This design was run with modified .lib files in place of the original ASAP7 PDK's. Gate delays, capacitances and power were changed (see the excerpt below), so these are not the results of the original ASAP7. The PDK's .lef, .gds and wire RC files are unchanged.

===== src/rtl/pipe_stage_buf.sv =====
// ---------------------------------------------------------------------------
// pipe_stage_buf
//
// Elastic pipeline register placed between the fetch/decode/execute/memory/
// writeback stages. A packed stage struct of WIDTH bits travels through a
// DEPTH-entry circular buffer using a valid/ready handshake. A synchronous
// flush squashes every held entry when a branch or jump redirects the front
// end. A saturating counter records how many cycles the producer was stalled.
//
// Optional feature (compile-time macro PIPE_STAGE_BYPASS_EN):
//   When defined, an empty buffer whose consumer is ready forwards in_data
//   straight to out_data in the same cycle without storing it. This restores
//   the zero-latency behaviour of the old fixed latch path when the pipe is
//   not stalled. When undefined, every entry spends at least one cycle in the
//   buffer and there is no combinational path from in_* to out_*.
//
// Parameters:
//   WIDTH  payload width; set to $bits of the stage struct carried
//   DEPTH  number of entries; a power of two, at least 2
//   CNT_W  width of the occupancy output (derived, do not override)
//
// Ports:
//   CLK           rising-edge clock
//   nRST          asynchronous active-low reset
//   flush         synchronous squash of all held entries
//   in_valid      producer presents in_data
//   in_ready      buffer can accept an entry this cycle
//   in_data       producer payload
//   out_valid     out_data holds a valid entry
//   out_ready     consumer accepts out_data this cycle
//   out_data      oldest held entry (zero when the buffer is empty)
//   count         current occupancy, 0..DEPTH
//   stall_cycles  saturating count of cycles with in_valid=1 and in_ready=0
// ---------------------------------------------------------------------------
module pipe_stage_buf #(
  parameter int WIDTH = 32,
  parameter int DEPTH = 2,
  parameter int CNT_W = $clog2(DEPTH + 1)
) (
  input  logic             CLK,
  input  logic             nRST,
  input  logic             flush,
  input  logic             in_valid,
  output logic             in_ready,
  input  logic [WIDTH-1:0] in_data,
  output logic             out_valid,
  input  logic             out_ready,
  output logic [WIDTH-1:0] out_data,
  output logic [CNT_W-1:0] count,
  output logic [31:0]      stall_cycles
);

  localparam int               PTR_W    = (DEPTH > 1) ? $clog2(DEPTH) : 1;
  localparam logic [CNT_W-1:0] FULL_CNT = CNT_W'(DEPTH);
  localparam logic [CNT_W-1:0] CNT_ONE  = CNT_W'(1);
  localparam logic [PTR_W-1:0] PTR_ONE  = PTR_W'(1);

  // Pointer wrap relies on natural binary overflow, so a non-power-of-two
  // depth would silently skip or reuse entries.
  if ((DEPTH < 2) || ((DEPTH & (DEPTH - 1)) != 0)) begin : g_bad_depth
    $error("pipe_stage_buf: DEPTH must be a power of two and at least 2");
  end

  // -------------------------------------------------------------------------
  // State
  // -------------------------------------------------------------------------
  logic [WIDTH-1:0] mem_q [DEPTH];
  logic [WIDTH-1:0] mem_d [DEPTH];
  logic [PTR_W-1:0] wr_ptr_q, wr_ptr_d;
  logic [PTR_W-1:0] rd_ptr_q, rd_ptr_d;
  logic [CNT_W-1:0] count_q, count_d;
  logic [31:0]      stall_cycles_q, stall_cycles_d;

  logic is_empty;
  logic is_full;
  logic bypass;
  logic push;
  logic pop;

  // -------------------------------------------------------------------------
  // Occupancy decode and handshake
  // -------------------------------------------------------------------------
  always_comb begin
    is_empty = (count_q == '0);
    is_full  = (count_q == FULL_CNT);
    // in_ready looks only at registered occupancy and flush, never at
    // out_ready, so a full buffer cannot accept even while it drains.
    in_ready = ~is_full & ~flush;
  end

  // Same-cycle forwarding is only possible when nothing older is queued,
  // the consumer takes the word right away and no squash is in progress.
  always_comb begin
`ifdef PIPE_STAGE_BYPASS_EN
    bypass = is_empty & in_valid & out_ready & ~flush;
`else
    bypass = 1'b0;
`endif
  end

  always_comb begin
    out_valid = (~is_empty & ~flush) | bypass;
    out_data  = is_empty ? '0 : mem_q[rd_ptr_q];
    if (bypass) begin
      out_data = in_data;
    end
    // A forwarded word is consumed on the spot, so it is never stored.
    push = in_valid & in_ready & ~bypass;
    pop  = ~is_empty & ~flush & out_ready;
  end

  // -------------------------------------------------------------------------
  // Next-state for storage, pointers and occupancy. Flush wins over any
  // push or pop and rewinds both pointers, but leaves the storage alone.
  // -------------------------------------------------------------------------
  always_comb begin
    mem_d    = mem_q;
    wr_ptr_d = wr_ptr_q;
    rd_ptr_d = rd_ptr_q;
    count_d  = count_q;

    if (flush) begin
      wr_ptr_d = '0;
      rd_ptr_d = '0;
      count_d  = '0;
    end else begin
      if (push) begin
        mem_d[wr_ptr_q] = in_data;
        wr_ptr_d        = wr_ptr_q + PTR_ONE;
      end
      if (pop) begin
        rd_ptr_d = rd_ptr_q + PTR_ONE;
      end
      case ({push, pop})
        2'b10:   count_d = count_q + CNT_ONE;
        2'b01:   count_d = count_q - CNT_ONE;
        default: count_d = count_q;
      endcase
    end
  end

  // -------------------------------------------------------------------------
  // Back-pressure counter. Flush cycles also count because the producer is
  // still being held off; the counter sticks at all-ones until reset.
  // -------------------------------------------------------------------------
  always_comb begin
    stall_cycles_d = stall_cycles_q;
    if (in_valid && !in_ready && (stall_cycles_q != 32'hFFFF_FFFF)) begin
      stall_cycles_d = stall_cycles_q + 32'd1;
    end
  end

  // -------------------------------------------------------------------------
  // Registers
  // -------------------------------------------------------------------------
  always_ff @(posedge CLK or negedge nRST) begin
    if (!nRST) begin
      mem_q          <= '{default: '0};
      wr_ptr_q       <= '0;
      rd_ptr_q       <= '0;
      count_q        <= '0;
      stall_cycles_q <= '0;
    end else begin
      mem_q          <= mem_d;
      wr_ptr_q       <= wr_ptr_d;
      rd_ptr_q       <= rd_ptr_d;
      count_q        <= count_d;
      stall_cycles_q <= stall_cycles_d;
    end
  end

  assign count        = count_q;
  assign stall_cycles = stall_cycles_q;

  // -------------------------------------------------------------------------
  // Structural invariants
  // -------------------------------------------------------------------------
  logic [PTR_W-1:0] ptr_diff;
  assign ptr_diff = wr_ptr_q - rd_ptr_q;

  a_count_bound : assert property (
    @(posedge CLK) disable iff (!nRST) count_q <= FULL_CNT
  );

  // When full the pointers coincide, exactly as they do when empty.
  a_ptr_consistent : assert property (
    @(posedge CLK) disable iff (!nRST)
    is_full ? (ptr_diff == '0) : (count_q == CNT_W'(ptr_diff))
  );

  a_no_push_when_full : assert property (
    @(posedge CLK) disable iff (!nRST) push |-> !is_full
  );

  a_no_pop_when_empty : assert property (
    @(posedge CLK) disable iff (!nRST) pop |-> !is_empty
  );

  a_flush_empties : assert property (
    @(posedge CLK) disable iff (!nRST) flush |=> (count_q == '0)
  );

endmodule

===== config.mk =====
export PLATFORM = asap7
export DESIGN_NAME = pipe_stage_buf
export DESIGN_NICKNAME = d
export VERILOG_FILES = /design/src/rtl/pipe_stage_buf.sv
export SDC_FILE = /design/constraint.sdc
export NUM_CORES = 1
export LEC_CHECK = 0
export ABC_AREA = 0
export CORE_ASPECT_RATIO = 0.8
export CORE_MARGIN = 1.2
export CORE_UTILIZATION = 60
export CORNER = TC
export CTS_BUF_LIST = BUFx2_ASAP7_75t_R
export CTS_CLUSTER_DIAMETER = 15
export CTS_CLUSTER_SIZE = 25
export DETAILED_ROUTE_END_ITERATION = 7
export DONT_BUFFER_PORTS = 1
export PLACE_DENSITY_LB_ADDON = 0.12
export SYNTH_ARGS = -nofsm -noshare
export SYNTH_HDL_FRONTEND = slang
export SYNTH_SLANG_ARGS = --single-unit
export TC_NLDM_LIB_FILES = /design/modified/asap7sc7p5t_AO_RVT_TT_nldm_211120.lib /design/modified/asap7sc7p5t_INVBUF_RVT_TT_nldm_220122.lib /design/modified/asap7sc7p5t_OA_RVT_TT_nldm_211120.lib /design/modified/asap7sc7p5t_SIMPLE_RVT_TT_nldm_211120.lib /design/modified/asap7sc7p5t_SEQ_RVT_TT_nldm_220123.lib

===== constraint.sdc =====
# times in ps, capacitances in fF
create_clock -name CLK -period 450 [get_ports CLK]
set_input_delay 22.5 -clock CLK [delete_from_list [all_inputs] [get_ports CLK]]
set_output_delay 22.5 -clock CLK [all_outputs]
set_load 3 [all_outputs]

===== asap7_excerpts/config.mk =====
# From asap7/config.mk (excerpt)
# The design's config.mk overrides what is set with ?=.
export DONT_USE_CELLS          = *x1p*_ASAP7* *xp*_ASAP7*
export DONT_USE_CELLS          += SDF* ICG*
export IO_PLACER_H             ?= M4
export IO_PLACER_V             ?= M5
export MIN_ROUTING_LAYER       ?= M2
export MIN_CLK_ROUTING_LAYER   ?= M4
export MAX_ROUTING_LAYER       ?= M7

===== asap7_excerpts/tech.lef =====
# From asap7/lef/asap7_tech_1x_201209.lef (excerpt)
LAYER M2
  TYPE ROUTING ;
  DIRECTION HORIZONTAL ;
  WIDTH 0.018 ;
  PITCH 0.045 0.036 ;
END M2
LAYER M3
  TYPE ROUTING ;
  DIRECTION VERTICAL ;
  PITCH 0.036 ;
  WIDTH 0.018 ;
END M3
LAYER M4
  TYPE ROUTING ;
  DIRECTION HORIZONTAL ;
  PITCH 0.048 ;
  WIDTH 0.024 ;
END M4
LAYER M5
  TYPE ROUTING ;
  DIRECTION VERTICAL ;
  PITCH 0.048 ;
  WIDTH 0.024 ;
END M5
LAYER M6
  TYPE ROUTING ;
  DIRECTION HORIZONTAL ;
  PITCH 0.064 ;
  WIDTH 0.032 ;
END M6
LAYER M7
  TYPE ROUTING ;
  DIRECTION VERTICAL ;
  PITCH 0.064 ;
  WIDTH 0.032 ;
  TYPE ROUTING ;
  DIRECTION VERTICAL ;
END M7
# From asap7/lef/asap7sc7p5t_28_R_1x_220121a.lef (excerpt)
SITE asap7sc7p5t
  CLASS CORE ;
  SIZE 0.054 BY 0.270 ;
END asap7sc7p5t

===== asap7_excerpts/setRC.tcl =====
# From asap7/setRC.tcl (excerpt)
# kohm/um and fF/um, for estimates until the routed wires are extracted.
set_layer_rc -layer M2 -resistance 4.62311E-02 -capacitance 1.84542E-01
set_layer_rc -layer M3 -resistance 3.63251E-02 -capacitance 1.53955E-01
set_layer_rc -layer M4 -resistance 2.03083E-02 -capacitance 1.89434E-01
set_layer_rc -layer M5 -resistance 1.93005E-02 -capacitance 1.71593E-01
set_layer_rc -layer M6 -resistance 1.18619E-02 -capacitance 1.76146E-01
set_layer_rc -layer M7 -resistance 1.25311E-02 -capacitance 1.47030E-01
set_wire_rc -signal -resistance 3.23151E-02 -capacitance 1.73323E-01
set_wire_rc -clock -resistance 5.13971E-02 -capacitance 1.44549E-01

===== asap7_excerpts/modified/cells.lib =====
/* modified .lib: these are not the original PDK's values */
/* An excerpt, not the whole library; the values are the modified ones that the flow read. Cells:
   for some kinds of gate, the type with the most total area after synthesis (run 1). It also covers
   part of the worst setup path after layout (run 1). Some of that path's arcs have their delay
   table, with only the index points near the path's slews and loads. Where several tables fit an
   arc's edges, the slowest sets its delay; tables that set no delay on this path are left out.
   Further tables are examples, with their first few index points only. Units and nominal
   conditions, the same in each file, are given once. Everything else is left out. */
/* /design/modified/asap7sc7p5t_AO_RVT_TT_nldm_211120.lib (modified) */
library (asap7sc7p5t_AO_RVT_TT_nldm_211120) {
  delay_model : table_lookup;
  capacitive_load_unit (1,ff);
  leakage_power_unit : "1pW";
  time_unit : "1ps";
  voltage_unit : "1V";
  input_threshold_pct_fall : 50;
  input_threshold_pct_rise : 50;
  nom_voltage : 0.7;
  output_threshold_pct_fall : 50;
  output_threshold_pct_rise : 50;
  slew_lower_threshold_pct_fall : 10;
  slew_lower_threshold_pct_rise : 10;
  slew_upper_threshold_pct_fall : 90;
  slew_upper_threshold_pct_rise : 90;
  lu_table_template (delay_template_7x7_x1) {
    variable_1 : input_net_transition;
    variable_2 : total_output_net_capacitance;
  }
  power_lut_template (power_template_7x7_x1) {
    variable_1 : input_transition_time;
    variable_2 : total_output_net_capacitance;
  }
  cell (AO21x1_ASAP7_75t_R) {
    area : 0.08748;
    leakage_power () {
      value : 182;
    }
    pin (Y) {
      direction : output;
      function : "(A1 * A2) + (B)";
      timing () {
        related_pin : "B";
        timing_sense : positive_unate;
        timing_type : combinational;
        when : "(!A1 * A2)";
        cell_fall (delay_template_7x7_x1) {
          index_1 ("10, 20, 40");
          index_2 ("0.72, 1.44");
          values ( \
            "33.5288, 38.167", \
            "37.4184, 42.0259", \
            "43.9914, 48.7542" \
          );
        }
      }
      internal_power () {
        related_pin : "B";
        when : "(!A1 * !A2)";
        rise_power (power_template_7x7_x1) {
          index_1 ("5, 10, 20");
          index_2 ("0.72, 1.44, 2.88");
          values ( \
            "0.106126, 0.110382, 0.113867", \
            "0.101758, 0.105774, 0.109387", \
            "0.0974778, 0.100863, 0.105422" \
          );
        }
      }
    }
    pin (A1) {
      direction : input;
      capacitance : 0.628308;
    }
    pin (A2) {
      direction : input;
      capacitance : 0.644123;
    }
    pin (B) {
      direction : input;
      capacitance : 0.644933;
    }
  }
}
/* /design/modified/asap7sc7p5t_INVBUF_RVT_TT_nldm_220122.lib (modified) */
library (asap7sc7p5t_INVBUF_RVT_TT_nldm_211120) {
  lu_table_template (delay_template_7x7_x1) {
    variable_1 : input_net_transition;
    variable_2 : total_output_net_capacitance;
  }
  power_lut_template (power_template_7x7_x1) {
    variable_1 : input_transition_time;
    variable_2 : total_output_net_capacitance;
  }
  cell (BUFx2_ASAP7_75t_R) {
    area : 0.0729;
    leakage_power () {
      value : 109.141;
    }
    pin (Y) {
      direction : output;
      function : "A";
      internal_power () {
        related_pin : "A";
        rise_power (power_template_7x7_x1) {
          index_1 ("5, 10, 20");
          index_2 ("1.44, 2.88, 5.76");
          values ( \
            "0.123393, 0.129294, 0.134622", \
            "0.120805, 0.126216, 0.13225", \
            "0.115418, 0.118872, 0.122747" \
          );
        }
      }
    }
    pin (A) {
      direction : input;
      capacitance : 0.45948;
    }
  }
  cell (BUFx6f_ASAP7_75t_R) {
    area : 0.1458;
    pin (Y) {
      direction : output;
      function : "A";
      timing () {
        related_pin : "A";
        timing_sense : positive_unate;
        timing_type : combinational;
        cell_rise (delay_template_7x7_x1) {
          index_1 ("40, 80, 160");
          index_2 ("23.04, 46.08");
          values ( \
            "54.0566, 75.259", \
            "63.6443, 84.8979", \
            "76.5859, 97.7385" \
          );
        }
      }
    }
    pin (A) {
      direction : input;
      capacitance : 1.03447;
    }
  }
  cell (INVx1_ASAP7_75t_R) {
    area : 0.04374;
    leakage_power () {
      value : 42.4618;
    }
    pin (Y) {
      direction : output;
      function : "!A";
    }
    pin (A) {
      direction : input;
      capacitance : 0.52074;
    }
  }
  cell (INVx2_ASAP7_75t_R) {
    area : 0.05832;
    pin (Y) {
      direction : output;
      function : "!A";
      timing () {
        related_pin : "A";
        timing_sense : negative_unate;
        timing_type : combinational;
        cell_fall (delay_template_7x7_x1) {
          index_1 ("20, 40, 80");
          index_2 ("5.76, 11.52");
          values ( \
            "24.263, 36.755", \
            "32.4702, 46.5826", \
            "43.7383, 62.6718" \
          );
        }
      }
    }
    pin (A) {
      direction : input;
      capacitance : 1.00196;
    }
  }
}
/* /design/modified/asap7sc7p5t_OA_RVT_TT_nldm_211120.lib (modified) */
library (asap7sc7p5t_OA_RVT_TT_nldm_211120) {
  lu_table_template (delay_template_7x7_x1) {
    variable_1 : input_net_transition;
    variable_2 : total_output_net_capacitance;
  }
  cell (OA211x2_ASAP7_75t_R) {
    area : 0.11664;
    leakage_power () {
      value : 180.628;
    }
    pin (Y) {
      direction : output;
      function : "(A1 * B * C) + (A2 * B * C)";
      timing () {
        related_pin : "A1";
        timing_sense : positive_unate;
        timing_type : combinational;
        cell_rise (delay_template_7x7_x1) {
          index_1 ("5, 10, 20");
          index_2 ("1.44, 2.88");
          values ( \
            "30.7381, 35.6299", \
            "32.3844, 37.2823", \
            "36.0007, 40.881" \
          );
        }
      }
    }
    pin (A1) {
      direction : input;
      capacitance : 0.458806;
    }
    pin (A2) {
      direction : input;
      capacitance : 0.485894;
    }
    pin (B) {
      direction : input;
      capacitance : 0.370183;
    }
    pin (C) {
      direction : input;
      capacitance : 0.380187;
    }
  }
}
/* /design/modified/asap7sc7p5t_SIMPLE_RVT_TT_nldm_211120.lib (modified) */
library (asap7sc7p5t_SIMPLE_RVT_TT_nldm_211120) {
  lu_table_template (delay_template_7x7_x1) {
    variable_1 : input_net_transition;
    variable_2 : total_output_net_capacitance;
  }
  cell (AND3x1_ASAP7_75t_R) {
    area : 0.08748;
    pin (Y) {
      direction : output;
      function : "(A * B * C)";
      timing () {
        related_pin : "C";
        timing_sense : positive_unate;
        timing_type : combinational;
        cell_rise (delay_template_7x7_x1) {
          index_1 ("10, 20");
          index_2 ("5.76, 11.52, 23.04");
          values ( \
            "62.9709, 94.0722, 155.87", \
            "65.3096, 96.4035, 158.194" \
          );
        }
      }
    }
    pin (A) {
      direction : input;
      capacitance : 0.542575;
    }
    pin (B) {
      direction : input;
      capacitance : 0.508774;
    }
    pin (C) {
      direction : input;
      capacitance : 0.508107;
    }
  }
  cell (AND4x1_ASAP7_75t_R) {
    area : 0.10206;
    leakage_power () {
      value : 125.294;
    }
    pin (Y) {
      direction : output;
      function : "(A * B * C * D)";
    }
    pin (A) {
      direction : input;
      capacitance : 0.54705;
    }
    pin (B) {
      direction : input;
      capacitance : 0.508319;
    }
    pin (C) {
      direction : input;
      capacitance : 0.50536;
    }
    pin (D) {
      direction : input;
      capacitance : 0.522357;
    }
  }
  cell (NAND2x1_ASAP7_75t_R) {
    area : 0.08748;
    leakage_power () {
      value : 140.503;
    }
    pin (Y) {
      direction : output;
      function : "(!A) + (!B)";
      timing () {
        related_pin : "A";
        timing_sense : negative_unate;
        timing_type : combinational;
        cell_rise (delay_template_7x7_x1) {
          index_1 ("5, 10");
          index_2 ("0.72, 1.44");
          values ( \
            "9.33939, 12.0072", \
            "10.8833, 13.6386" \
          );
        }
      }
    }
    pin (A) {
      direction : input;
      capacitance : 0.92087;
    }
    pin (B) {
      direction : input;
      capacitance : 0.921008;
    }
  }
  cell (NOR2x1_ASAP7_75t_R) {
    area : 0.08748;
    leakage_power () {
      value : 85.3453;
    }
    pin (Y) {
      direction : output;
      function : "(!A * !B)";
      timing () {
        related_pin : "B";
        timing_sense : negative_unate;
        timing_type : combinational;
        cell_fall (delay_template_7x7_x1) {
          index_1 ("40, 80");
          index_2 ("0.72, 1.44, 2.88");
          values ( \
            "23.5286, 30.1446, 40.3546", \
            "31.0901, 39.9792, 54.0608" \
          );
        }
      }
    }
    pin (A) {
      direction : input;
      capacitance : 1.13154;
    }
    pin (B) {
      direction : input;
      capacitance : 1.14941;
    }
  }
  cell (OR4x1_ASAP7_75t_R) {
    area : 0.10206;
    leakage_power () {
      value : 70.1733;
    }
    pin (Y) {
      direction : output;
      function : "(A) + (B) + (C) + (D)";
      timing () {
        related_pin : "A";
        timing_sense : positive_unate;
        timing_type : combinational;
        cell_rise (delay_template_7x7_x1) {
          index_1 ("5, 10, 20");
          index_2 ("0.72, 1.44");
          values ( \
            "14.8461, 18.2184", \
            "16.7105, 20.0669", \
            "19.9169, 23.2752" \
          );
        }
      }
    }
    pin (A) {
      direction : input;
      capacitance : 0.488864;
    }
    pin (B) {
      direction : input;
      capacitance : 0.452521;
    }
    pin (C) {
      direction : input;
      capacitance : 0.449177;
    }
    pin (D) {
      direction : input;
      capacitance : 0.46513;
    }
  }
  cell (TIEHIx1_ASAP7_75t_R) {
    area : 0.04374;
    leakage_power () {
      value : 1.0785;
    }
    pin (H) {
      direction : output;
      function : "1";
    }
  }
  cell (XNOR2x2_ASAP7_75t_R) {
    area : 0.16038;
    leakage_power () {
      value : 177.403;
    }
    pin (Y) {
      direction : output;
      function : "(A * B) + (!A * !B)";
      timing () {
        related_pin : "A";
        timing_sense : positive_unate;
        timing_type : combinational;
        when : "B";
        cell_rise (delay_template_7x7_x1) {
          index_1 ("5, 10");
          index_2 ("1.44, 2.88");
          values ( \
            "34.1865, 39.956", \
            "35.989, 41.7577" \
          );
        }
      }
    }
    pin (A) {
      direction : input;
      capacitance : 0.778124;
    }
    pin (B) {
      direction : input;
      capacitance : 0.752278;
    }
  }
}
/* /design/modified/asap7sc7p5t_SEQ_RVT_TT_nldm_220123.lib (modified) */
library (asap7sc7p5t_SEQ_RVT_TT_nldm_220123) {
  lu_table_template (delay_template_7x7) {
    variable_1 : input_net_transition;
    variable_2 : total_output_net_capacitance;
  }
  power_lut_template (passive_power_template_7x1) {
    variable_1 : input_transition_time;
  }
  cell (DFFASRHQNx1_ASAP7_75t_R) {
    area : 0.37908;
    leakage_power () {
      value : 300.097;
    }
    pin (QN) {
      direction : output;
      function : "IQN";
      timing () {
        related_pin : "CLK";
        timing_sense : non_unate;
        timing_type : rising_edge;
        cell_rise (delay_template_7x7) {
          index_1 ("40, 80");
          index_2 ("0.72, 1.44, 2.88");
          values ( \
            "53.8923, 58.4044, 65.8312", \
            "60.7604, 65.2796, 72.7063" \
          );
        }
      }
    }
    pin (CLK) {
      direction : input;
      capacitance : 0.435125;
      internal_power () {
        when : "(!D * !RESETN * !SETN * !QN)";
        rise_power (passive_power_template_7x1) {
          index_1 ("5, 10, 20");
          values ( \
            "0.19225, 0.190158, 0.186644" \
          );
        }
      }
    }
    pin (D) {
      direction : input;
      capacitance : 0.527978;
    }
    pin (RESETN) {
      direction : input;
      capacitance : 0.695403;
    }
    pin (SETN) {
      direction : input;
      capacitance : 1.01468;
    }
    ff (IQN,IQNN) {
      clear : "!SETN";
      clocked_on : "CLK";
      next_state : "!D";
      preset : "!RESETN";
    }
  }
}

(results with the modified .lib)
# Cells and area after synthesis (run 1), for the excerpt's cell types

Cells by type:

| cell type                     | count | total area (µm²) |
|---|---|---|
| DFFASRHQNx1                   | 100   | 37.908 |
| AO21x1                        | 69    | 6.036 |
| BUFx2                         | 61    | 4.447 |
| OA211x2                       | 34    | 3.966 |
| AND4x1                        | 34    | 3.470 |
| NAND2x1                       | 37    | 3.237 |
| INVx1                         | 72    | 3.149 |
| NOR2x1                        | 33    | 2.887 |
| OR4x1                         | 25    | 2.552 |
| XNOR2x2                       | 15    | 2.406 |
| BUFx6f                        | 4     | 0.583 |
| AND3x1                        | 4     | 0.350 |
| INVx2                         | 2     | 0.117 |
| TIEHIx1                       | 1     | 0.044 |
| types not in the excerpt (14) | 67    | 7.480 |
| total                         | 558   | 78.630 |

# Cell delays on the worst setup path of the routed design (run 1)

Loads are pin plus wire capacitance. Wire resistance can move a delay away from a plain table lookup.

Kind: register -> register
Launch clock arrival: 98.1 ps

Arcs:

| cell type   | pins      | edge in and out | wire delay to the input (ps) | input slew (ps) | fanout | load (fF) | arc delay (ps) |
|---|---|---|---|---|---|---|---|
| DFFASRHQNx1 | CLK to QN | rise to rise    | 0.0                          | 59.5            | 3      | 2.64      | 67.9 |
| INVx2       | A to Y    | rise to fall    | 0.2                          | 32.7            | 6      | 6.88      | 31.7 |
| AO21x2      | A1 to Y   | fall to fall    | 0.6                          | 41.1            | 5      | 4.17      | 62.8 |
| INVx2       | A to Y    | fall to rise    | 0.5                          | 33.2            | 2      | 1.10      | 16.7 |
| AND3x1      | C to Y    | rise to rise    | 0.0                          | 17.8            | 7      | 7.71      | 74.7 |
| BUFx6f      | A to Y    | rise to rise    | 0.6                          | 102.3           | 23     | 23.68     | 64.5 |
| NOR2x1      | B to Y    | rise to fall    | 6.5                          | 63.1            | 1      | 1.02      | 31.2 |
| AO21x1      | B to Y    | fall to fall    | 0.1                          | 32.4            | 1      | 0.73      | 41.5 |
| BUFx2       | A to Y    | fall to fall    | 0.1                          | 16.6            | 1      | 0.61      | 28.5 |

Arrival: 526.3 ps
Data required time: 545.6 ps
Path slack: 19.4 ps

(results with the modified .lib)
==> summary.md, run 1 <==
| Metric | Value |
|---|---|
| Status | finished clean |
| Final setup vio count | 0 |
| Fmax | 2.32 GHz |
| Layout Skew | 8.81 ps |
| Proportion of netlist area held by the largest area contributor | 0.482 |
| Pin count of the biggest net entering global routing | 101 |
| Final wirelength | 1.73 mm |
| Clk pin slew, worst setup/hold paths | 60 ps |
| Final design utilization | 0.739 |
| TritonCTS clock tree | built |
| Max-Cap Viols | 0 |
| Worst setup path startpoint | count[1]$_DFFE_PN0P_ |
| Largest area contributor in the netlist | DFFASRHQNx1 |
| Hold path start | in_data[31] |
| Max-slew headroom | 0.310 |
| Synth top area cells | DFFASRHQNx1 48%, AO21x1 7.7%, BUFx2 5.7% |
| CORE AREA | 127 µm² |
| Cells on worst reg2reg path | 8 |
| Routed len/inst | just over 2 µm |
| CP dominant cell by count | INVx2 |
| Initial Util | 0.618 |
| Vias per inst | roughly 7.1 |
| Most common cell after layout, fill and taps aside | BUFx2 |
| # fillers | 614 |
| Critical path arrival | 526 ps |
| Main combinational cell family by area after synthesis | simple AND/OR/NAND/NOR gates |
| # clock sinks | 100 |
| HP Class | in -> reg |
| First-pass GRT wire length | 2.68 mm |
| Worst Setup EP | mem_q[61]$_DFFE_PN0P_ |
| ANT cells | 0 |
| Root buf cell | BUFx2 |
| Fin crit share | 0.957 |
| Critical path peak fanout | 23 |
| Reg2Reg Setup Slack | 19 ps |
| Crit start category | register |
| Post-CTS setup buffer count | 0 |
| XOR/XNOR Fraction of Synth Area | 0.0439 |
| DR iter-0 viols | between 150 and 200 |
| Number of I/O pins | 105 |
| Area share of and/or/nand/nor cells after synthesis | 0.212 |
| Die Ht | 12.6 µm |
| Distinct cells, synth | 28 |
| IO buf count | 0 |
| Worst-Skew Late Latency | 98 ps |
| Fin. Hold Viols | 0 |
| Die ar. | around 190 µm² |
| GP Congestion | 0.558 |
| Setup TNS Final | 0 ps |
| Post-synthesis compound-gate area fraction | 0.147 |
| Clock H-tree levels | 3 |
| Power per standard cell area | 5980 mW/mm² |
| Synthesized-area fraction occupied by adder cells | 0 |
| CTS Hold Buffers Added | roughly 140 |
| Final Net Count | 811 |
| Post-DRT Antenna Nets | 0 |
| Gate Count Post-Synth | 558 |
| Post-synthesis sequential area ratio | 0.482 |
| Share of cells above drive strength 1 | 0.339 |
| Count of pins over their slew limit | 0 |
| Post-Syn Area per Cell | about 0.14 µm² |
| Hpwl dp | around 1.0 mm |
| Die X | 15.2 µm |
| Worst path slowest cell | AND3x1 |
| Pin slew with the least headroom to its limit | around 220 ps |
| Yosys warns | 1 |
| Synthesized flop and latch total | 100 |
| Leakage | between 60 and 70 nW |
| Total gr overflow | 0 |
| Worst EP required | 546 ps |
| RSZ-0062 raised after global routing | false |
| Reg2reg end | mem_q[61]$_DFFE_PN0P_ |
| Commonest non-fill, non-tap cells in the layout | 175 x BUFx2, 100 x DFFASRHQNx1, 100 x TIEHIx1, 72 x INVx1, 69 x AO21x1 |
| Vias in the first global route | 5443 |
| CTS Buf Count | 9 |
| Total power | 0.562 mW |
| Crit path cell chain | INVx2 -> AO21x2 -> INVx2 -> AND3x1 -> BUFx6f -> NOR2x1 -> AO21x1 -> BUFx2 |
| Critical Path Sink Type | register |
| Min Tclk post-route | 431 ps |
| Type of the worst setup path | reg -> reg |
| DR pass1 iterations | 3 |
| DRC viols | 0 |
| Row count | 37 |
| Reg-to-reg startpoint | count[1]$_DFFE_PN0P_ |
| Maximum root-to-sink buffer count | 2 |
| Crit-path max cell delay | 75 ps |
| WHS Path Cells | 4 |
| Synthesized cell area | 78.6 µm² |
| Gr usage total | 0.107 |
| DR vias | 6040 |
| VDD IR max | 2380 µV |
| Area grow syn2layout | 19.7% |
-- area by class of cell --
| class | count | area [µm²] | share of cell area |
|---|---|---|---|
| timing repair buffer | 177 | 13.5 | 0.143 |
| tie | 100 | 4.37 | 0.0465 |
| inverter | 74 | 3.27 | 0.0347 |
| clock buffer | 11 | 0.802 | 0.00852 |
| clock inverter | 5 | 0.394 | 0.00418 |
| sequential | 100 | 37.9 | 0.403 |
| tap | 74 | 2.16 | 0.0229 |
| multi-input combinational | 312 | 31.7 | 0.337 |
-- through the flow --
stage / hold WS [ps] / std cells / setup WS, ps / cell area [µm²]
floorplan: 4.09 / 657 / 80.7 / 83.0
global placement: 6.57 / 671 / 54.9 / 80.6
detailed placement: 6.33 / 671 / 46.8 / 80.6
CTS: -0.442 / 825 / 29.4 / 92.0
global route: -0.500 / 853 / 4.13 / 94.1
finish: 8.08 / 853 / 19.4 / 94.1
-- report_power, final --
| part | leakage, nW | total, mW | switching, mW | internal, mW |
|---|---|---|---|---|
| sequential | 17.7 | 0.238 | 0.0320 | 0.206 |
| clock | 0.961 | 0.106 | 0.0823 | 0.0239 |
| combinational | 44.4 | 0.218 | 0.119 | 0.0987 |
| total | 63.1 | 0.562 | 0.234 | 0.329 |
-- kinds of logic after synthesis --
logic type | Yosys count
AO/OA/AOI/OAI | 117
AND/OR/NAND/NOR | 174
XOR/XNOR | 21
other | 1
flip-flops | 100
buffers and inverters | 145
-- worst min-delay path by stage --
| stage | to | slack, ps |
|---|---|---|
| final | mem_q[63]$_DFFE_PN0P_ | 8 |
| after global routing | mem_q[43]$_DFFE_PN0P_ | -0.5 |
| after CTS | mem_q[58]$_DFFE_PN0P_ | -0.4 |
| after detailed placement | mem_q[15]$_DFFE_PN0P_ | 6 |
| after global placement | mem_q[15]$_DFFE_PN0P_ | 7 |
| after floorplan | count[0]$_DFFE_PN0P_ | 4 |
-- flip-flops by register name (all words and copies together), names as in the netlist --
name and flops:
wr_ptr_q 1, mem_q 64, count 2, stall_cycles 32
rd_ptr_q 1
-- critical path: cells and delay by family, from the launching register on --
| family | cells | cell delay (ps) |
|---|---|---|
| flip-flops | 1 | 68 |
| AND/OR/NAND/NOR | 2 | 106 |
| buffers and inverters | 4 | 141 |
| AO/OA/AOI/OAI | 2 | 104 |
-- cell usage after synthesis --
master       count
OA211x2         34
AND4x1          34
OA21x2           6
AOI21x1          6
OR5x1            4
BUFx2           61
AOI22x1          1
OR4x1           25
NOR3x1           3
NOR2x1          33
OR5x2            1
AND2x2           5
NOR3x2           1
AND3x1           4
XNOR2x2         15
AO21x1          69
BUFx6f           4
BUFx3            5
DFFASRHQNx1    100
XNOR2x1          6
NAND2x1         37
OR3x1           21
AO21x2           1
BUFx12f          1
INVx1           72
OR2x2            6
INVx2            2
TIEHIx1          1
-- layer usage --
metal / GRT usage / vias to the layer above / routed length, µm
M1: - / 2168 / -
M2: 0.252 / 3250 / 582
M3: 0.207 / 554 / 841
M4: 0.0484 / 68 / 263
M5: 0.0218 / 0 / 43
M6: 0 / 0 / 0
M7: 0 / - / 0
(Power assumes the default switching activity.)
==> run 2, diff against run 1 <==
Settings changed: CORE_ASPECT_RATIO 0.8 to not set.
(results with the modified .lib)
==> run 2 against run 1 <==
Net effect:
- utilization up 0.98 points
- sequential power about the same
- clock skew up 1.7 ps
- routed wire length down 1.5%
- power down 0.53%
- setup slack better by 0.47 ps
- final cell count up 0.94%
- worst hold slack better by 1.8 ps
- sequential cell count unchanged
- maximum frequency up 0.11%
- cell area up 0.39%
- combinational power about the same
- critical path type unchanged
- critical endpoint is now stall_cycles[22]$_DFFE_PN0P_
==> summary.md, run 2 (same netlist as run 1, synthesis figures left out) <==
| Metric | Value |
|---|---|
| Total gr overflow | 0 (unchanged) |
| Clock H-tree levels | 3 (unchanged) |
| DR vias | 5936 (-1.7%) |
| HP Class | in -> reg |
| Power per standard cell area | 5920 mW/mm² (-0.92%) |
| VDD IR max | 2570 µV (+8.0%) |
| Status | finished clean |
| Number of I/O pins | 105 (unchanged) |
| Placed Area | 80.9 µm² (+0.40%) |
| DR pass1 iterations | 4 (+1) |
| Type of the worst setup path | reg -> reg |
| First-pass GRT wire length | 2.67 mm (-0.60%) |
| Max-slew headroom | 0.220 (-0.0902) |
| Fin. Hold Viols | 0 (unchanged) |
| TritonCTS clock tree | built |
| Leakage | 63.4 nW (+0.58%) |
| Min Tclk post-route | 430 ps (-0.468 ps) |
| # clock sinks | 100 (unchanged) |
| Hpwl dp | 1.04 mm (+2.6%) |
| Critical Path Sink Type | register |
| Setup TNS Final | 0 ps (unchanged) |
| Initial Util | 0.623 (+0.00578) |
| Critical path arrival | 508 ps (-19 ps) |
| Total power | 0.559 mW (-0.53%) |
| Die ar. | 192 µm² (-0.17%) |
| Maximum root-to-sink buffer count | 2 (unchanged) |
| Clk pin slew, worst setup/hold paths | 60 ps (about the same) |
| Gr usage total | 0.107 (-0.000390) |
| Routed len/inst | 1.98 µm (-2.4%) |
| Max-Cap Viols | 0 (unchanged) |
| GP Congestion | 0.523 (-6.3%) |
| M2 wire length | 553 µm (-5.0%) |
| Count of pins over their slew limit | 0 (unchanged) |
| Critical path peak fanout | 19 (-17%) |
| Final setup vio count | 0 (unchanged) |
| Vias per inst | 6.89 (-2.6%) |
| Worst EP required | 528 ps (-18 ps) |
| DR iter-0 viols | 168 (+0.60%) |
| Pin count of the biggest net entering global routing | 101 (unchanged) |
| Die X | 13.8 µm (-8.9%) |
| ANT cells | 0 (unchanged) |
| Share of cells above drive strength 1 | 0.339 (unchanged) |
| Pin slew with the least headroom to its limit | 250 ps (+28.9 ps) |
| Die Ht | 13.8 µm (+9.6%) |
| Row count | 41 (+11%) |
| CORE AREA | 126 µm² (-0.93%) |
| IO buf count | 0 (unchanged) |
| CTS Buf Count | 9 (unchanged) |
| Layout Skew | 10.5 ps (+1.74 ps) |
| Fin crit share | 0.956 (-0.00104) |
| Post-DRT Antenna Nets | 0 (unchanged) |
| DRC viols | 0 (unchanged) |
| Final design utilization | 0.749 (+0.00981) |
| Worst-Skew Late Latency | 97 ps (about the same) |
| M3 WL | 865 µm (+2.9%) |
| Commonest non-fill, non-tap cells in the layout | 175 x BUFx2, 100 x DFFASRHQNx1, 100 x TIEHIx1, 72 x INVx1, 69 x AO21x1 |
| Crit start category | register |
| Number of flip-flops in the largest register | 64 (unchanged) |
| Final Net Count | 811 (unchanged) |
| Most common cell after layout, fill and taps aside | BUFx2 |
| Root buf cell | BUFx2 |
| Post-CTS setup buffer count | 0 (unchanged) |
| Fmax | 2.32 GHz (+0.11%) |
| Top routing layer in use | M5 |
| Area grow syn2layout | 20.1% |
| Final instance area | 94.4 µm² (+0.39%) |
| RSZ-0062 raised after global routing | false |
| Final wirelength | 1.70 mm (-1.5%) |
| Top reg by flops | mem_q |
| Wire length on M4 | 218 µm (-17%) |
| Vias in the first global route | 5468 (+0.46%) |
## run 2: cell types whose count changed in the layout (fill, tap and decap cells not counted)
cell | before | now
BUFx3 | 7 | 2
INVx2 | 2 | 5
BUFx4 | 0 | 1
BUFx6f | 4 | 7
INVx3 | 3 | 1
## run 2: what timing repair did
| action | in CTS | in global routing |
|---|---|---|
| endpoints found under the hold margin | 171 | 38 |
| endpoints found under the setup margin | 0 | 3 |
| hold buffers | 133 | 34 |
## run 2: worst paths after layout
| check | from | to | slack (ps) | depth (start not counted) |
|---|---|---|---|---|
| worst max register to register | stall_cycles[0]$_DFFE_PN0P_ | stall_cycles[22]$_DFFE_PN0P_ | 20 | 6 |
| max in group asynchronous | nRST | stall_cycles[19]$_DFFE_PN0P_ | 344 | 4 |
| worst min register to register | stall_cycles[31]$_DFFE_PN0P_ | stall_cycles[31]$_DFFE_PN0P_ | 47 | 1 |
| min in group asynchronous | nRST | mem_q[38]$_DFFE_PN0P_ | 15 | 4 |
| worst min-delay path | in_data[16] | mem_q[48]$_DFFE_PN0P_ | 10 | 4 |
| worst max-delay path | stall_cycles[0]$_DFFE_PN0P_ | stall_cycles[22]$_DFFE_PN0P_ | 20 | 6 |
## run 2: final cells by class
| class | instances | area [µm²] |
|---|---|---|
| clock buffer | 10 | 0.729 |
| clock inverter | 6 | 0.423 |
| sequential | 100 | 37.9 |
| fill | 593 | 31.7 |
| multi-input combinational | 312 | 31.7 |
| inverter | 74 | 3.27 |
| timing repair buffer | 177 | 13.7 |
| tie | 100 | 4.37 |
| tap | 82 | 2.39 |
## run 2: power by group
| part | leakage, nW | switching (mW) | internal [mW] |
|---|---|---|---|
| clock | 0.907 | 0.0819 | 0.0222 |
| combinational | 44.8 | 0.116 | 0.0991 |
| sequential | 17.7 | 0.0342 | 0.206 |
## run 2: worst max-delay path, cell delays in order (launching register included)
cell and delay [ps]:
DFFASRHQNx1 70, OR4x1 51, OR5x2 94, NOR3x2 74
BUFx6f 53, NOR3x1 30, AOI21x1 37
## run 2: layer usage
| metal | up-vias | GRT usage |
|---|---|---|
| M3 | 468 | 0.214 |
| M6 | 0 | 0 |
| M5 | 0 | 0.0382 |
| M7 | - | 0 |
| M4 | 78 | 0.0326 |
| M1 | 2166 | - |
| M2 | 3224 | 0.242 |
## run 2: metrics by stage
stage | hold WS (ps) | instances | worst slack [ps]
3_5_place_dp | 6.13 | 678 | 30.3
3_3_place_gp | 6.07 | 678 | 35.8
6_report | 9.85 | 861 | 19.8
4_1_cts | 0.0666 | 827 | 18.9
5_1_grt | 0.510 | 861 | 3.78
2_1_floorplan | 4.09 | 657 | 80.7
==> run 3, diff against run 2 <==
Settings changed: CORE_MARGIN 1.2 to not set, CORE_UTILIZATION 60 to 65.
(results with the modified .lib)
==> run 3 against run 2 <==
Net effect:
- the run now ends with hold timing unresolved
- final cell count fell by 2.9%
- sequential cell count did not move
- die area fell by 12%
- combinational power fell by 2%
- critical path type unchanged
==> summary.md, run 3 (same netlist as run 1, synthesis figures left out) <==
| Metric | Value |
|---|---|
| Layout Skew | 14.2 ps (+3.68 ps) |
| Maximum root-to-sink buffer count | 2 (unchanged) |
| Area grow syn2layout | 18.4% |
| CTS Buf Count | 9 (unchanged) |
| Fmax | 2.29 GHz (-1.4%) |
| # clock sinks | 100 (unchanged) |
| Vias in the first global route | 5287 (-3.3%) |
| Type of the worst setup path | reg -> reg |
| Final hold slack | -8.57 ps (-18.4 ps) |
| Critical path arrival | 529 ps (+21 ps) |
| Leakage | 62.0 nW (-2.2%) |
| Switching pwr | 0.237 mW (+2.2%) |
| Status | finished, violations left |
| Clk pin slew, worst setup/hold paths | 64 ps (+4 ps) |
| Max-slew headroom | 0.195 (-0.0244) |
| GP Congestion | 0.542 (+3.8%) |
| Root buf cell | BUFx2 |
| Power per standard cell area | 6070 mW/mm² (+2.4%) |
| Critical Path Sink Type | register |
| Count of pins over their slew limit | 0 (unchanged) |
| CORE AREA | 118 µm² (-6.1%) |
| Most common cell after layout, fill and taps aside | BUFx2 |
| Commonest non-fill, non-tap cells in the layout | 151 x BUFx2, 100 x DFFASRHQNx1, 100 x TIEHIx1, 72 x INVx1, 69 x AO21x1 |
| Crit-path max cell delay | 68 ps (-25 ps) |
| CP dominant cell by count | INVx2 |
| Worst-Skew Late Latency | 100 ps (+2 ps) |
| Final setup vio count | 0 (unchanged) |
| Min Tclk post-route | 436 ps (+5.89 ps) |
| Post-DRT Antenna Nets | 0 (unchanged) |
| Max-Cap Viols | 0 (unchanged) |
| Die ar. | 169 µm² (-12%) |
| Cell Int Power | 0.328 mW (about the same) |
| IO buf count | 0 (unchanged) |
| Fin crit share | 0.969 (+0.0131) |
| Clock H-tree levels | 3 (unchanged) |
| DR pass1 iterations | 4 (unchanged) |
| HP Class | in -> async |
| Routed len/inst | 1.93 µm (-2.4%) |
| Hpwl dp | 951 µm (-8.8%) |
| Top reg by flops | mem_q |
| Clk network pwr share | 0.203 (+0.017) |
| Pin slew with the least headroom to its limit | 257 ps (+7.80 ps) |
| Pin count of the biggest net entering global routing | 101 (unchanged) |
| Gr usage total | 0.115 (+0.00781) |
| Final wirelength | 1.61 mm (-5.3%) |
| Final instance area | 93.1 µm² (-1.4%) |
| Net Sw Frac | 0.420 (+0.00510) |
| Final Net Count | 788 (-2.8%) |
| DRC viols | 0 (unchanged) |
| DR iter-0 viols | 181 (+7.7%) |
| Worst EP required | 543 ps (+15 ps) |
| ANT cells | 0 (unchanged) |
| Vias per inst | 6.86 (-0.53%) |
| RSZ-0062 raised after global routing | false |
| Total gr overflow | 0 (unchanged) |
| Number of I/O pins | 105 (unchanged) |
| Die X | 13.0 µm (-6.1%) |
| Fin. Hold Viols | 10 (+10) |
| Initial Util | 0.664 (+0.0408) |
| Placed Area | 80.6 µm² (-0.36%) |
| First-pass GRT wire length | 2.51 mm (-5.9%) |
| Setup TNS Final | 0 ps (unchanged) |
| Worst path slowest cell | DFFASRHQNx1 |
| Share of cells above drive strength 1 | 0.319 (-0.0201) |
| Comb power frac | 0.371 (-0.013) |
| Sequential share of power | 0.426 (-0.004) |
| DR vias | 5733 (-3.4%) |
| TritonCTS clock tree | built |
| Die Ht | 13.0 µm (-6.1%) |
| Critical path peak fanout | 50 (+31) |
| VDD IR max | 4630 µV (+81%) |
| Crit start category | register |
| Crit path cell chain | INVx2 -> AO21x2 -> INVx2 -> AND3x1 -> BUFx10 -> NOR2x1 -> AO21x1 -> BUFx2 |
| Row count | 40 (-2.4%) |
| Failing checks | hold timing |
| Number of flip-flops in the largest register | 64 (unchanged) |
## run 3: cell count changes in the layout (fill, tap and decap cells not counted), moves of 2 or more
cell    delta
BUFx2     -24
BUFx3      +5
BUFx6f     -5
INVx5      +2
## run 3: worst paths after layout
path | from | endpoint | slack, ps | cells after the start
worst max-delay path | count[1]$_DFFE_PN0P_ | mem_q[44]$_DFFE_PN0P_ | 14 | 8
worst max register to register | count[1]$_DFFE_PN0P_ | mem_q[44]$_DFFE_PN0P_ | 14 | 8
worst min register to register | stall_cycles[31]$_DFFE_PN0P_ | stall_cycles[31]$_DFFE_PN0P_ | 48 | 1
max in group asynchronous | nRST | mem_q[46]$_DFFE_PN0P_ | 366 | 3
min in group CLK | flush | count[0]$_DFFE_PN0P_ | 6 | 4
worst min-delay path | nRST | stall_cycles[13]$_DFFE_PN0P_ | -9 | 3
## run 3: per-stage QoR
stage,utilization,total power [mW],std cells,worst slack [ps]
5_1_grt,0.786,0.587,836,6.51
3_3_place_gp,0.681,0.415,676,46.8
3_5_place_dp,0.681,0.418,676,37.7
2_1_floorplan,-,0.411,657,80.7
6_report,0.786,0.565,836,13.9
4_1_cts,0.774,0.559,817,17.2
## run 3: routing by layer
layer	up-vias	track usage	wire length, µm
M1	2121	-	-
M2	3062	0.253	510
M3	479	0.243	835
M4	71	0.0369	212
M5	0	0.0309	56
M6	0	0	0
M7	-	0	0
## run 3: power groups by stage
stage	Clock (mW)	Sequential, mW	Combinational, mW
6_report	0.115	0.240	0.210
3_5_place_dp	0	0.245	0.173
5_1_grt	0.123	0.243	0.220
3_3_place_gp	0	0.244	0.171
4_1_cts	0.115	0.240	0.204
2_1_floorplan	0	0.239	0.172
## run 3: layout make-up
cell class / count / area [µm²]
sequential: 100 / 37.9
multi-input combinational: 312 / 31.7
fill: 544 / 25.3
timing repair buffer: 154 / 11.8
tie: 100 / 4.37
inverter: 74 / 3.27
tap: 80 / 2.33
clock inverter: 7 / 1.08
clock buffer: 9 / 0.656
## run 3: critical path: cells and delay by family (launching register included)
kind,cells,cell delay (ps)
DFF,1,68
buffers and inverters,4,148
AOI/OAI and AO/OA,2,106
and+or+nand+nor,2,83
## run 3: timing repair
item | in CTS | in global routing
hold buffers | 125 | 19
setup buffers | 0 | 0
endpoints found under the setup margin | 0 | 12
endpoints found under the hold margin | 173 | 21
